**src/rtl/mc_pkg.sv**
```systemverilog
// mc_pkg: shared encodings for the multicycle controller.
// States, mux selects, ALU codes, condition codes, ALU decode.
package mc_pkg;

  localparam logic [3:0] S_FETCH    = 4'd0;
  localparam logic [3:0] S_DECODE   = 4'd1;
  localparam logic [3:0] S_MEMADR   = 4'd2;
  localparam logic [3:0] S_MEMREAD  = 4'd3;
  localparam logic [3:0] S_MEMWB    = 4'd4;
  localparam logic [3:0] S_MEMWRITE = 4'd5;
  localparam logic [3:0] S_EXECR    = 4'd6;
  localparam logic [3:0] S_EXECI    = 4'd7;
  localparam logic [3:0] S_ALUWB    = 4'd8;
  localparam logic [3:0] S_BRANCH   = 4'd9;

  localparam logic [2:0] ALU_ADD = 3'b000;
  localparam logic [2:0] ALU_SUB = 3'b001;
  localparam logic [2:0] ALU_AND = 3'b010;
  localparam logic [2:0] ALU_ORR = 3'b011;
  localparam logic [2:0] ALU_EOR = 3'b100;

  localparam logic [1:0] RES_ALUOUT = 2'b00;
  localparam logic [1:0] RES_DATA   = 2'b01;
  localparam logic [1:0] RES_ALURES = 2'b10;

  localparam logic [1:0] SRCB_WD   = 2'b00;
  localparam logic [1:0] SRCB_IMM  = 2'b01;
  localparam logic [1:0] SRCB_FOUR = 2'b10;

  localparam logic [3:0] C_EQ = 4'h0;
  localparam logic [3:0] C_NE = 4'h1;
  localparam logic [3:0] C_CS = 4'h2;
  localparam logic [3:0] C_CC = 4'h3;
  localparam logic [3:0] C_MI = 4'h4;
  localparam logic [3:0] C_PL = 4'h5;
  localparam logic [3:0] C_VS = 4'h6;
  localparam logic [3:0] C_VC = 4'h7;
  localparam logic [3:0] C_HI = 4'h8;
  localparam logic [3:0] C_LS = 4'h9;
  localparam logic [3:0] C_GE = 4'ha;
  localparam logic [3:0] C_LT = 4'hb;
  localparam logic [3:0] C_GT = 4'hc;
  localparam logic [3:0] C_LE = 4'hd;
  localparam logic [3:0] C_AL = 4'he;
  localparam logic [3:0] C_NV = 4'hf;

  localparam logic [3:0] CMD_AND = 4'b0000;
  localparam logic [3:0] CMD_EOR = 4'b0001;
  localparam logic [3:0] CMD_SUB = 4'b0010;
  localparam logic [3:0] CMD_ADD = 4'b0100;
  localparam logic [3:0] CMD_CMP = 4'b1010;
  localparam logic [3:0] CMD_ORR = 4'b1100;

  typedef struct packed {
    logic [2:0] ctl;
    logic [1:0] flagw;
    logic       cmp;
  } alu_dec_t;

  function automatic alu_dec_t alu_decode(
    input logic [3:0] cmd,
    input logic       s
  );
    alu_dec_t d;
    d.ctl   = ALU_ADD;
    d.flagw = 2'b00;
    d.cmp   = 1'b0;
    case (cmd)
      CMD_ADD: d.flagw = s ? 2'b11 : 2'b00;
      CMD_SUB: begin
        d.ctl   = ALU_SUB;
        d.flagw = s ? 2'b11 : 2'b00;
      end
      CMD_AND: begin
        d.ctl   = ALU_AND;
        d.flagw = s ? 2'b10 : 2'b00;
      end
      CMD_ORR: begin
        d.ctl   = ALU_ORR;
        d.flagw = s ? 2'b10 : 2'b00;
      end
      CMD_EOR: begin
        d.ctl   = ALU_EOR;
        d.flagw = s ? 2'b10 : 2'b00;
      end
      // CMP without S is not a real encoding; it falls back to ADD
      CMD_CMP: begin
        if (s) begin
          d.ctl   = ALU_SUB;
          d.flagw = 2'b11;
          d.cmp   = 1'b1;
        end
      end
      default: ;
    endcase
    return d;
  endfunction

endpackage

```
**src/rtl/mc_cond_check.sv**
```systemverilog
// cond_check: ARM condition evaluation from registered NZCV.
// Code 1111 is treated as always.
module cond_check
  import mc_pkg::*;
(
  input  logic [3:0] cond,
  input  logic [3:0] nzcv,
  output logic       cond_ex
);

  logic n, z, c, v;

  assign {n, z, c, v} = nzcv;

  always_comb begin
    cond_ex = 1'b1;
    case (cond)
      C_EQ: cond_ex = z;
      C_NE: cond_ex = !z;
      C_CS: cond_ex = c;
      C_CC: cond_ex = !c;
      C_MI: cond_ex = n;
      C_PL: cond_ex = !n;
      C_VS: cond_ex = v;
      C_VC: cond_ex = !v;
      C_HI: cond_ex = c && !z;
      C_LS: cond_ex = !c || z;
      C_GE: cond_ex = n == v;
      C_LT: cond_ex = n != v;
      C_GT: cond_ex = !z && (n == v);
      C_LE: cond_ex = z || (n != v);
      default: cond_ex = 1'b1;
    endcase
  end

endmodule

```
**src/rtl/mc_controller.sv**
```systemverilog
// mc_controller: multicycle ARM-subset control FSM with
// condition gating, NZCV flags and a memory wait timeout.
module mc_controller
  import mc_pkg::*;
#(
  parameter int unsigned MAX_WAIT = 15
) (
  input  logic        clk,
  input  logic        rst_n,
  input  logic [31:0] Instr,
  input  logic [3:0]  Flags,
  input  logic        mem_ready,
  output logic        PCWrite,
  output logic        IRWrite,
  output logic        RegWrite,
  output logic        MemWrite,
  output logic        AdrSrc,
  output logic        ALUSrcA,
  output logic [1:0]  ALUSrcB,
  output logic [1:0]  ResultSrc,
  output logic [1:0]  ImmSrc,
  output logic [1:0]  RegSrc,
  output logic [2:0]  ALUControl,
  output logic        mem_err,
  output logic [3:0]  state
);

  localparam logic [7:0] LIMIT = 8'(MAX_WAIT);

  logic [1:0] op;
  logic [5:0] funct;
  logic [3:0] rd;
  logic [3:0] nzcv;
  logic [7:0] cnt;
  logic [3:0] nxt;
  logic       cond_ex;
  logic       waiting;
  logic       timeout;
  logic       unused_bits;
  alu_dec_t   dec;

  assign op    = Instr[27:26];
  assign funct = Instr[25:20];
  assign rd    = Instr[15:12];
  assign dec   = alu_decode(funct[4:1], funct[0]);

  assign unused_bits = ^{Instr[19:16], Instr[11:0]};

  cond_check u_cond (
    .cond    (Instr[31:28]),
    .nzcv    (nzcv),
    .cond_ex (cond_ex)
  );

  assign waiting = !mem_ready &&
    (state == S_FETCH || state == S_MEMREAD ||
     state == S_MEMWRITE);

  // mem_ready in the limit cycle means waiting is 0: ready wins
  assign timeout = (LIMIT != 8'd0) && waiting &&
    (cnt == LIMIT);

  always_comb begin
    nxt = state;
    case (state)
      S_FETCH: if (mem_ready) nxt = S_DECODE;
      S_DECODE: begin
        if (!cond_ex)
          nxt = S_FETCH;
        else if (op == 2'b01)
          nxt = S_MEMADR;
        else if (op == 2'b00)
          nxt = funct[5] ? S_EXECI : S_EXECR;
        else if (op == 2'b10)
          nxt = S_BRANCH;
        else
          nxt = S_FETCH;
      end
      S_MEMADR:
        nxt = funct[0] ? S_MEMREAD : S_MEMWRITE;
      S_MEMREAD: if (mem_ready) nxt = S_MEMWB;
      S_MEMWRITE: if (mem_ready) nxt = S_FETCH;
      S_EXECR, S_EXECI: nxt = S_ALUWB;
      default: nxt = S_FETCH;
    endcase
    if (timeout) nxt = S_FETCH;
  end

  always_comb begin
    PCWrite    = 1'b0;
    IRWrite    = 1'b0;
    RegWrite   = 1'b0;
    MemWrite   = 1'b0;
    AdrSrc     = 1'b0;
    ALUSrcA    = 1'b0;
    ALUSrcB    = SRCB_WD;
    ResultSrc  = RES_ALUOUT;
    ALUControl = ALU_ADD;
    case (state)
      S_FETCH: begin
        ALUSrcA   = 1'b1;
        ALUSrcB   = SRCB_FOUR;
        ResultSrc = RES_ALURES;
        IRWrite   = mem_ready;
        PCWrite   = mem_ready;
      end
      S_DECODE: begin
        ALUSrcA   = 1'b1;
        ALUSrcB   = SRCB_FOUR;
        ResultSrc = RES_ALURES;
      end
      S_MEMADR: ALUSrcB = SRCB_IMM;
      S_MEMREAD: AdrSrc = 1'b1;
      S_MEMWRITE: begin
        AdrSrc   = 1'b1;
        MemWrite = !timeout;
      end
      S_MEMWB: begin
        ResultSrc = RES_DATA;
        RegWrite  = 1'b1;
        PCWrite   = rd == 4'd15;
      end
      S_EXECR: ALUControl = dec.ctl;
      S_EXECI: begin
        ALUSrcB    = SRCB_IMM;
        ALUControl = dec.ctl;
      end
      S_ALUWB: begin
        ALUControl = dec.ctl;
        RegWrite   = !dec.cmp;
        PCWrite    = (rd == 4'd15) && !dec.cmp;
      end
      S_BRANCH: begin
        ALUSrcB   = SRCB_IMM;
        ResultSrc = RES_ALURES;
        PCWrite   = 1'b1;
      end
      default: ;
    endcase
  end

  assign ImmSrc  = op;
  assign RegSrc  = {op == 2'b01 && !funct[0], op == 2'b10};
  assign mem_err = timeout;

  always_ff @(posedge clk or negedge rst_n) begin
    if (!rst_n) begin
      state <= S_FETCH;
      nzcv  <= 4'b0000;
      cnt   <= 8'd0;
    end else begin
      state <= nxt;
      if (nxt != state || timeout)
        cnt <= 8'd0;
      else if (waiting && cnt != 8'hff)
        cnt <= cnt + 8'd1;
      if (state == S_EXECR || state == S_EXECI) begin
        if (dec.flagw[1]) nzcv[3:2] <= Flags[3:2];
        if (dec.flagw[0]) nzcv[1:0] <= Flags[1:0];
      end
    end
  end

endmodule

```
**config.mk**
```make
export PLATFORM = asap7
export DESIGN_NAME = mc_controller
export DESIGN_NICKNAME = d
export VERILOG_FILES = /design/src/rtl/mc_pkg.sv /design/src/rtl/mc_cond_check.sv /design/src/rtl/mc_controller.sv
export SDC_FILE = /design/constraint.sdc
export NUM_CORES = 1
export LEC_CHECK = 0
export BUFFER_PORTS_ARGS = -buffer_cell BUFx2_ASAP7_75t_R
export CORE_UTILIZATION = 30
export CORNER = TC
export CTS_BUF_LIST = BUFx2_ASAP7_75t_R BUFx4_ASAP7_75t_R BUFx8_ASAP7_75t_R
export DETAILED_ROUTE_END_ITERATION = 8
export GPL_TIMING_DRIVEN = 0
export PLACE_DENSITY = 0.64
export SLEW_MARGIN = 30
export SYNTH_ARGS = -nofsm -noshare
export SYNTH_HDL_FRONTEND = slang
export SYNTH_SLANG_ARGS = --single-unit
```
**constraint.sdc**
```tcl
# times in ps, capacitances in fF
create_clock -name clk -period 585 [get_ports clk]
set_input_delay 58.5 -clock clk [delete_from_list [all_inputs] [get_ports clk]]
set_output_delay 58.5 -clock clk [all_outputs]
set_load 1 [all_outputs]
```
; ---- Yosys cells after proc, flatten, opt, wreduce, memory -nomap -nowiden
; Index checks and enable logic that the tools add are counted.
[word_totals]
reg_bits = 16
wordCells = 105
input_bits = 39
out_inout_bits = 22
[op_classes]
mux = 29
n_reduce_logical = 36
eq_ne = 35
n_addsub = 1
[ops]
columns = op, n
row1 = $eq 4x4->1 const B, 11
row2 = $eq 4x3->1 const B, 9
row3 = $mux 4, 9
row4 = $pmux 4 s6, 1
row5 = $eq 4x2->1 const B, 5
row6 = $mux 8, 2
row7 = $pmux 3 s5, 1
row8 = $pmux 1 s14, 1
row9 = $eq 4x1->1 const B, 3
row10 = $logic_not 4->1, 3
row11 = $reduce_or 3->1, 4
row12 = $add 8x1->8 const B, 1
row13 = $eq 8x4->1 const B, 1
row14 = $logic_not 1->1, 8
row15 = $ne 8x8->1 const B, 1
row16 = $pmux 2 s2, 2
row17 = $reduce_or 2->1, 4
row18 = $logic_and 1x1->1, 7
row19 = $logic_or 1x1->1, 6
row20 = $mux 1, 6
row21 = $mux 3, 2
row22 = $pmux 2 s3, 1
row23 = $mux 2, 2
row24 = $ne 4x4->1, 1
row25 = 9 further kinds, 10

; ---- Depth between registers and ports, before layout
; Gate-level depths: netlist of the first run.
[logic_depth]
word_depth = 10
mapped_depth = 10
ltp_nobuf = 8

; ---- Cells and area by module
; Synthesis of the first run repeated with hierarchy kept, for this count alone.
[unflattened]
hier_cells = 185
area_unflattened_um2 = 22.337
[modules_own_cells]
columns = mod, n_inst, area_each_um2, cells_per_inst, seq_area_each_um2
row1 = mc_controller, 1, 20.004, 163, 6.065
row2 = cond_check, 1, 2.333, 22, 0.000

; ---- Least setup slack after synthesis of the first run
; No wires, ideal clock.
[synth_timing]
path_type = reg2reg
startpoint = register state[2]
endpoint = register cnt[3]
t_arrival_ps = 319.6
path_buffers = 1
slack_ps = 242.7
synth_period_minus_slack_ps = 342.3
setup_ps = 22.7
required_time_ps = 562.3
stages_incl_launch_ff = 10
path_cell_list = DFFASRHQNx1 -> BUFx6f -> XOR2x2 -> AND3x2 -> OA21x2 -> NAND2x1 -> OR3x1 -> OR2x2 -> XOR2x2 -> AND4x1
[synth_via]
elab_chain_len = 9
elab_cells_between_ends = 22
cone_classes = eq/ne: 7 / mux: 6 / reduce/logical: 9
[synth_rtl]
columns = element, line_no
row1 = "start, declared", mc_controller.sv:25  ; output logic [3:0] state
row2 = "start signal, assigned", mc_controller.sv:152  ; state <= nxt;
row3 = branches (longest 9 deep; another with $mux 8), --
row4 = "end signal, assigned", mc_controller.sv:156  ; cnt <= cnt + 8'd1;
row5 = "end, declared", mc_controller.sv:34  ; logic [7:0] cnt;
; Several ways; the timed one is not identified.
; A chain may end at the register's enable or synchronous reset.

; ---- Final worst setup path of the first run
[layout_timing]
startpoint = register state[3]
endpoint = output port ALUControl[2]
[layout_via]
elab_chain_len = 3
elab_cells_between_ends = 5
cone_classes = eq/ne: 3 / mux: 1 / reduce/logical: 1
[layout_rtl]
columns = element, line_no
row1 = $eq 4x3->1 or $eq 4x4->1 (tied branches), mc_controller.sv:99  ; case (state)
row2 = $reduce_or 3->1 (no line) (*), --
row3 = $mux 3 (*), mc_controller.sv:99
row4 = "end, declared", mc_controller.sv:23  ; output logic [2:0] ALUControl,
; Every way passes the cells marked *; elsewhere a longest branch is shown, timed or not.

==> run_summary.xml, run 1 <==
<?xml version="1.0" encoding="UTF-8"?>
<metrics>
  <group name="timing">
    <metric name="top_achievable_clock_speed" unit="GHz">2.73</metric>
    <metric name="min_period" unit="ps">366</metric>
    <metric name="timing.max_slew.rel_slack" unit="">0.784</metric>
    <metric name="worst_slew_pin_slew" unit="ps">69.0</metric>
    <metric name="totalNegativeSetupSlack" unit="ps">0</metric>
    <metric name="report.final.slew_viol_count" unit="">0</metric>
    <metric name="fin_worst_skew" unit="ps">3.05</metric>
    <metric name="final_hold_viol_count" unit="">0</metric>
    <metric name="rsz0062_at_grt" unit="">false</metric>
    <metric name="setup_violations" unit="">0</metric>
    <metric name="post-route-period-util" unit="">0.626</metric>
  </group>
  <group name="detailed_routing">
    <metric name="m4RoutedLength" unit="um">39</metric>
    <metric name="sum_of_routed_wire_length_over_all_layers" unit="um">412</metric>
    <metric name="detail_route.vias_per_cell" unit="">5.90</metric>
    <metric name="post_drt_wl_per_cell" unit="um">1.44</metric>
    <metric name="detail_route.first_pass.iterations" unit="">2</metric>
    <metric name="ant_nets" unit="">0</metric>
    <metric name="via_count_of_the_routed_design" unit="">1694</metric>
    <metric name="wirelength_m2" unit="um">163</metric>
    <metric name="route.detailed.drc" unit="">0</metric>
    <metric name="drt-initial-drc-count" unit="">19</metric>
    <metric name="route.m3.wl" unit="um">182</metric>
  </group>
  <group name="place">
    <metric name="place_hpwl" unit="um">339</metric>
    <metric name="place_congestion" unit="">0.561</metric>
    <metric name="placement.io_buffers" unit="">44</metric>
    <metric name="dpl-instance-area" unit="um^2">25.9</metric>
  </group>
  <group name="pwr">
    <metric name="clock_power_share" unit="">0.099</metric>
    <metric name="combinationalPowerShare" unit="">0.720</metric>
    <metric name="power_density" unit="mW/mm^2">8040</metric>
    <metric name="seqPwrFrac" unit="">0.181</metric>
    <metric name="cellInternalPower" unit="uW">124</metric>
    <metric name="ir_worst_vdd" unit="uV">1430</metric>
    <metric name="power.leakage" unit="nW">20.5</metric>
    <metric name="p_sw" unit="uW">87.1</metric>
    <metric name="power_switching_share" unit="">0.412</metric>
  </group>
  <group name="logic_synthesis">
    <metric name="post_synth_inst_count" unit="">164</metric>
    <metric name="synth_area_leaders" unit="">DFFASRHQNx1 30%, AND3x1 6.0%, OA21x2 6.0%, XOR2x2 5.5%, AND2x2 4.7%</metric>
    <metric name="post_synth_instance_area" unit="um^2">20.3</metric>
    <metric name="netlist.top_cell.by_area" unit="">DFFASRHQNx1</metric>
    <metric name="ys_seq_area_frac" unit="">0.299</metric>
    <metric name="yosys_register_bits" unit="">16</metric>
    <metric name="ys_warn_count" unit="">1</metric>
    <metric name="synth_largest_type_area_fraction" unit="">0.299</metric>
    <metric name="synth.distinct_cells" unit="">30</metric>
    <metric name="syn_area_per_cell" unit="um^2">0.124</metric>
    <metric name="dominantRegCellSynth" unit="">DFFASRHQNx1</metric>
    <metric name="synth-async-reset-ratio" unit="">1.00</metric>
  </group>
  <group name="cells_and_area">
    <metric name="regArea" unit="um^2">6.07</metric>
    <metric name="design.final.nets" unit="">267</metric>
    <metric name="antenna-diode-count" unit="">0</metric>
    <metric name="n_fill_cell" unit="">365</metric>
    <metric name="multiInputGateArea" unit="um^2">12.5</metric>
    <metric name="synthToLayoutAreaGrowth" unit="%">29.6</metric>
    <metric name="fraction_of_final_layout_cells_with_drive_strength_greater_than_1" unit="">0.454</metric>
    <metric name="design_area" unit="um^2">26.3</metric>
  </group>
  <group name="floorplan">
    <metric name="dieArea" unit="um^2">104</metric>
    <metric name="core_area" unit="um^2">66.0</metric>
    <metric name="rows" unit="">30</metric>
    <metric name="initial_core_util" unit="">0.307</metric>
    <metric name="top_level_ports" unit="">61</metric>
    <metric name="die_width" unit="um">10.2</metric>
    <metric name="die_h" unit="um">10.2</metric>
  </group>
  <group name="global_route">
    <metric name="largest_net_degree_at_the_start_of_global_routing" unit="">17</metric>
    <metric name="vias_in_the_first_global_route" unit="">1613</metric>
    <metric name="track_usage" unit="">0.0496</metric>
    <metric name="grt_first_pass_wirelength" unit="um">668</metric>
    <metric name="globalRoute.totalOverflow" unit="">0</metric>
  </group>
  <group name="clocking">
    <metric name="clockBufferDepth" unit="">2</metric>
    <metric name="cts-root-buf" unit="">BUFx2</metric>
    <metric name="cts_setup_buffers" unit="">0</metric>
    <metric name="cts.clk_slew.worst_paths" unit="ps">28</metric>
    <metric name="cts.repair.resized" unit="">0</metric>
    <metric name="htreeDepth" unit="">1</metric>
    <metric name="cts_made_buffers" unit="">3</metric>
    <metric name="worst_skew_pair.late_latency" unit="ps">43</metric>
    <metric name="ctsHoldBuffers" unit="">0</metric>
    <metric name="numClockSinks" unit="">16</metric>
    <metric name="tritoncts" unit="">built</metric>
  </group>
  <group name="critical_path">
    <metric name="crit_path_capture_type" unit="">output pin</metric>
    <metric name="critical_path_arrival" unit="ps">308</metric>
    <metric name="cp-endpoint" unit="">ALUControl[2]</metric>
    <metric name="reg2regPathDepth" unit="">9</metric>
    <metric name="worst_r2r_endpoint" unit="">cnt[3]$_DFFE_PN0P_</metric>
    <metric name="start_kind" unit="">flop</metric>
    <metric name="worst_r2r_startpoint" unit="">state[2]$_DFF_PN0_</metric>
    <metric name="r2r_setup_slack" unit="ps">228</metric>
    <metric name="critPathMaxFanout" unit="">10</metric>
    <metric name="worst_setup_path_startpoint" unit="">state[3]$_DFF_PN0_</metric>
    <metric name="worstPathRequired" unit="ps">527</metric>
    <metric name="critical_path_class" unit="">flop to output pin</metric>
  </group>
  <group name="run_status">
    <metric name="outcome" unit="">finished clean</metric>
  </group>
  <group name="job">
    <metric name="max-cap-violations" unit="">0</metric>
  </group>
  <group name="min_path">
    <metric name="worst_hold_path_type" unit="">input pin to asynchronous set/reset pin</metric>
  </group>
</metrics>
## cell usage after synthesis (2+ instances only)
master and instances:
AO32x1 2, OR5x1 3, OR2x2 3, XOR2x2 7
BUFx6f 2, OR4x1 4, DFFASRHQNx1 16, NOR2x1 10
INVx1 18, XNOR2x2 6, NAND2x1 10, AOI21x1 2
AND3x1 14, AND5x1 6, AO21x1 10, AND2x2 11
BUFx3 2, AND4x1 7, OA21x2 12, BUFx2 5
OA211x2 2, OR3x1 4
## layout make-up
cell class,count,area share
well taps,60,0.0666
flip-flops and latches,16,0.231
multi-input cells,119,0.475
tie cells,16,0.0266
repair buffers,44,0.122
plain buffers,9,0.0316
clock buffers,4,0.0150
inverters,19,0.0322
## per-layer routing
metal	up-vias	GRT usage	part of all wire
M7	-	0	0
M6	0	0	0
M5	0	0.0250	0.063
M4	26	0.0120	0.095
M3	95	0.0964	0.44
M2	889	0.109	0.40
M1	684	-	-
## cells in the final DEF, fill, tap and decap left out, types with 2 or more instances in the layout
cell / count
AO21x1: 10
BUFx3: 2
NOR2x1: 10
AOI21x1: 2
XNOR2x2: 6
OR4x1: 4
OR2x2: 3
AND3x1: 14
AND4x1: 7
BUFx6f: 2
AND2x2: 11
NAND2x1: 10
OA21x2: 12
INVx1: 18
AO32x1: 2
DFFASRHQNx1: 16
AND5x1: 6
TIEHIx1: 16
BUFx2: 52
OA211x2: 2
OR5x1: 3
XOR2x2: 7
OR3x1: 4
## state kept, by name, summed over array words and instances (netlist names)
name and flops:
state 4, cnt 8, nzcv 4
## worst min-delay path by stage
stage | from | endpoint | cells after the start
2_1_floorplan | rst_n | cnt[0]$_DFFE_PN0P_ | 0
3_3_place_gp | rst_n | cnt[3]$_DFFE_PN0P_ | 1
3_5_place_dp | rst_n | cnt[3]$_DFFE_PN0P_ | 1
4_1_cts | rst_n | cnt[3]$_DFFE_PN0P_ | 1
5_1_grt | rst_n | cnt[2]$_DFFE_PN0P_ | 1
6_report | rst_n | cnt[6]$_DFFE_PN0P_ | 1
## critical path, stage by stage (launching register included)
cell	delay [ps]
DFFASRHQNx1	63
BUFx2	36
INVx1	29
OR3x1	38
OA21x2	22
OR5x1	47
INVx1	10
BUFx2	18
## logic make-up after synthesis
family,synth area share
simple gates,0.344
flops,0.299
xor+xnor,0.103
compound gates,0.170
buf+inv,0.0827
other cells,0.00216
## power groups by stage
stage | clock, mW | sequential [mW] | combinational (mW)
2_1_floorplan | 0 | 0.0386 | 0.120
3_3_place_gp | 0 | 0.0391 | 0.153
3_5_place_dp | 0 | 0.0392 | 0.153
4_1_cts | 0.0213 | 0.0383 | 0.153
5_1_grt | 0.0221 | 0.0388 | 0.160
6_report | 0.0208 | 0.0383 | 0.152
## stage by stage
stage | cells | total power [mW] | util | setup WS, ps | hold WS, ps
finish | 287 | 0.211 | 0.398 | 219 | 15.7
global route | 287 | 0.221 | 0.398 | 203 | 15.0
CTS | 287 | 0.213 | 0.398 | 216 | 15.8
detailed placement | 283 | 0.192 | 0.392 | 229 | 69.0
global placement | 283 | 0.192 | 0.392 | 231 | 69.1
floorplan | 179 | 0.159 | - | 243 | 37.3
(Power assumes the default switching activity.)
==> inputs of run 2 (changes only) <==
- PLACE_DENSITY: 0.64 -> 0.66
- clock period: 585 -> 320 ps (I/O delays scaled with it)
==> run_summary.xml, run 2 (same netlist as run 1, synthesis figures left out) <==
<?xml version="1.0" encoding="UTF-8"?>
<metrics>
  <group name="cells_and_area">
    <metric name="layout.core_utilization" unit="">0.421</metric>
    <metric name="post_layout_nonfiller_instances" unit="">301</metric>
    <metric name="reg_top3" unit="">cnt: 8 flops, nzcv: 4 flops, state: 4 flops</metric>
    <metric name="layout_commonest_cell" unit="">BUFx2</metric>
    <metric name="most_flop_heavy_register" unit="">cnt</metric>
    <metric name="design_area" unit="um^2">27.8</metric>
    <metric name="synthToLayoutAreaGrowth" unit="%">37.0</metric>
    <metric name="largest_register_ff_count" unit="">8</metric>
    <metric name="design.final.nets" unit="">281</metric>
    <metric name="n_fill_cell" unit="">341</metric>
    <metric name="antenna-diode-count" unit="">0</metric>
    <metric name="most-common-layout-cells" unit="">52 x BUFx2, 17 x INVx1, 16 x DFFASRHQNx1, 16 x TIEHIx1, 14 x BUFx3</metric>
    <metric name="fraction_of_final_layout_cells_with_drive_strength_greater_than_1" unit="">0.502</metric>
  </group>
  <group name="clocking">
    <metric name="cts.clk_slew.worst_paths" unit="ps">29</metric>
    <metric name="tritoncts" unit="">built</metric>
    <metric name="clockBufferDepth" unit="">2</metric>
    <metric name="cts_made_buffers" unit="">3</metric>
    <metric name="cts-root-buf" unit="">BUFx2</metric>
    <metric name="worst_skew_pair.late_latency" unit="ps">44</metric>
    <metric name="numClockSinks" unit="">16</metric>
    <metric name="htreeDepth" unit="">1</metric>
  </group>
  <group name="critical_path">
    <metric name="reg2regPathDepth" unit="">9</metric>
    <metric name="critical_path_arrival" unit="ps">367</metric>
    <metric name="critical_path_class" unit="">flop to flop</metric>
    <metric name="critPathMaxFanout" unit="">8</metric>
    <metric name="worst_setup_path_startpoint" unit="">state[2]$_DFF_PN0_</metric>
    <metric name="worst_r2r_endpoint" unit="">cnt[4]$_DFFE_PN0P_</metric>
    <metric name="worst_r2r_startpoint" unit="">state[2]$_DFF_PN0_</metric>
    <metric name="cp_cell_sequence" unit="">BUFx6f, XOR2x2, AND3x2, OA21x2, NAND2x2, AND3x1, AO31x2, XNOR2x2, AND5x1</metric>
    <metric name="cell_type_of_the_slowest_stage_on_the_worst_timing_path" unit="">DFFASRHQNx1</metric>
    <metric name="r2r_setup_slack" unit="ps">-19</metric>
    <metric name="start_kind" unit="">flop</metric>
    <metric name="worstPathRequired" unit="ps">347</metric>
    <metric name="cp-endpoint" unit="">cnt[4]$_DFFE_PN0P_</metric>
    <metric name="crit_path_capture_type" unit="">flop</metric>
    <metric name="cp_slowest_stage_delay" unit="ps">64</metric>
  </group>
  <group name="job">
    <metric name="max-cap-violations" unit="">0</metric>
  </group>
  <group name="run_status">
    <metric name="failed_checks" unit="">setup timing</metric>
    <metric name="outcome" unit="">finished with violations</metric>
  </group>
  <group name="floorplan">
    <metric name="core_area" unit="um^2">66.0</metric>
    <metric name="initial_core_util" unit="">0.307</metric>
    <metric name="top_level_ports" unit="">61</metric>
    <metric name="dieArea" unit="um^2">104</metric>
    <metric name="rows" unit="">30</metric>
    <metric name="die_width" unit="um">10.2</metric>
    <metric name="die_h" unit="um">10.2</metric>
  </group>
  <group name="detailed_routing">
    <metric name="detail_route.first_pass.iterations" unit="">2</metric>
    <metric name="detail_route.vias_per_cell" unit="">5.89</metric>
    <metric name="route.detailed.drc" unit="">0</metric>
    <metric name="post_drt_wl_per_cell" unit="um">1.47</metric>
    <metric name="drt-initial-drc-count" unit="">49</metric>
    <metric name="via_count_of_the_routed_design" unit="">1774</metric>
    <metric name="ant_nets" unit="">0</metric>
    <metric name="sum_of_routed_wire_length_over_all_layers" unit="um">443</metric>
  </group>
  <group name="place">
    <metric name="post-place-cells" unit="">283</metric>
    <metric name="dpl-instance-area" unit="um^2">26.0</metric>
    <metric name="placement.io_buffers" unit="">44</metric>
    <metric name="dp_slack" unit="ps">-39.3</metric>
    <metric name="place_congestion" unit="">0.537</metric>
    <metric name="place_hpwl" unit="um">344</metric>
  </group>
  <group name="timing">
    <metric name="hold_slack" unit="ps">3.56</metric>
    <metric name="min_period" unit="ps">339</metric>
    <metric name="report.final.slew_viol_count" unit="">0</metric>
    <metric name="setup_violations" unit="">9</metric>
    <metric name="fin_worst_skew" unit="ps">3.92</metric>
    <metric name="setup_slack" unit="ps">-19.5</metric>
    <metric name="top_achievable_clock_speed" unit="GHz">2.95</metric>
    <metric name="totalNegativeSetupSlack" unit="ps">-127</metric>
    <metric name="timing.max_slew.rel_slack" unit="">0.779</metric>
    <metric name="rsz0062_at_grt" unit="">true</metric>
    <metric name="post-route-period-util" unit="">1.06</metric>
    <metric name="worst_slew_pin_slew" unit="ps">70.7</metric>
    <metric name="final_hold_viol_count" unit="">0</metric>
  </group>
  <group name="pwr">
    <metric name="ir_worst_vdd" unit="uV">3150</metric>
    <metric name="power_switching_share" unit="">0.405</metric>
    <metric name="clock_power_share" unit="">0.094</metric>
    <metric name="seqPwrFrac" unit="">0.167</metric>
    <metric name="p_sw" unit="uW">168</metric>
    <metric name="power.leakage" unit="nW">23.4</metric>
    <metric name="post-layout-total-power" unit="uW">415</metric>
    <metric name="combinationalPowerShare" unit="">0.739</metric>
    <metric name="cellInternalPower" unit="uW">247</metric>
    <metric name="power_density" unit="mW/mm^2">15000</metric>
  </group>
  <group name="global_route">
    <metric name="globalRoutem3Util" unit="">0.0983</metric>
    <metric name="globalRoute.totalOverflow" unit="">0</metric>
    <metric name="vias_in_the_first_global_route" unit="">1691</metric>
    <metric name="grt_util_m2" unit="">0.122</metric>
    <metric name="grtUsagem4" unit="">0.0204</metric>
    <metric name="grt_first_pass_wirelength" unit="um">714</metric>
    <metric name="track_usage" unit="">0.0533</metric>
    <metric name="gr-max-usage-layer" unit="">M2</metric>
    <metric name="largest_net_degree_at_the_start_of_global_routing" unit="">17</metric>
  </group>
  <group name="min_path">
    <metric name="worst_hold_path_type" unit="">input pin to flop</metric>
  </group>
</metrics>
-- run 2: metal layers --
| metal | wire, um | up-vias | part of all wire |
|---|---|---|---|
| M1 | - | 712 | - |
| M2 | 173 | 934 | 0.39 |
| M3 | 192 | 108 | 0.43 |
| M4 | 53 | 20 | 0.12 |
| M5 | 24 | 0 | 0.054 |
| M6 | 0 | 0 | 0 |
| M7 | 0 | - | 0 |
-- run 2: critical path, delay by kind of cell, from the launching register on --
kind	cells	cell delay, ps
AO/OA/AOI/OAI	2	54
flip-flops	1	64
XOR/XNOR	2	72
AND/OR/NAND/NOR	4	107
buffers and inverters	1	24
-- run 2: area by class of cell --
type,count,area (um^2),area share
repair buffers,59,4.56,0.164
clock buffers,4,0.394,0.0142
plain buffers,8,0.787,0.0283
multi-input cells,119,12.6,0.455
flip-flops and latches,16,6.07,0.218
tie cells,16,0.700,0.0252
inverters,19,0.875,0.0315
well taps,60,1.75,0.0630
-- run 2: worst min-delay path by stage --
stage / from / end / cells after the start
6_report: Flags[2] / nzcv[2]$_DFFE_PN0P_ / 2
5_1_grt: Flags[2] / nzcv[2]$_DFFE_PN0P_ / 2
4_1_cts: Flags[2] / nzcv[2]$_DFFE_PN0P_ / 2
3_5_place_dp: rst_n / cnt[3]$_DFFE_PN0P_ / 1
3_3_place_gp: rst_n / cnt[3]$_DFFE_PN0P_ / 1
2_1_floorplan: rst_n / cnt[0]$_DFFE_PN0P_ / 0
-- run 2: power groups by stage --
stage	clock network [mW]	registers [mW]	logic, mW
detailed placement	0	0.0716	0.286
global route	0.0411	0.0701	0.322
CTS	0.0398	0.0692	0.301
finish	0.0389	0.0694	0.307
global placement	0	0.0716	0.285
floorplan	0	0.0706	0.225
-- run 2: what timing repair did --
action | 4_1_cts | 5_1_grt
gates cloned | 0 | 0
pin swaps | 16 | 6
hold buffers | 1 | 0
resized for setup | 5 | 2
hold endpoints to repair | 16 | 0
setup buffers | 10 | 4
endpoints found under the setup margin | 13 | 12
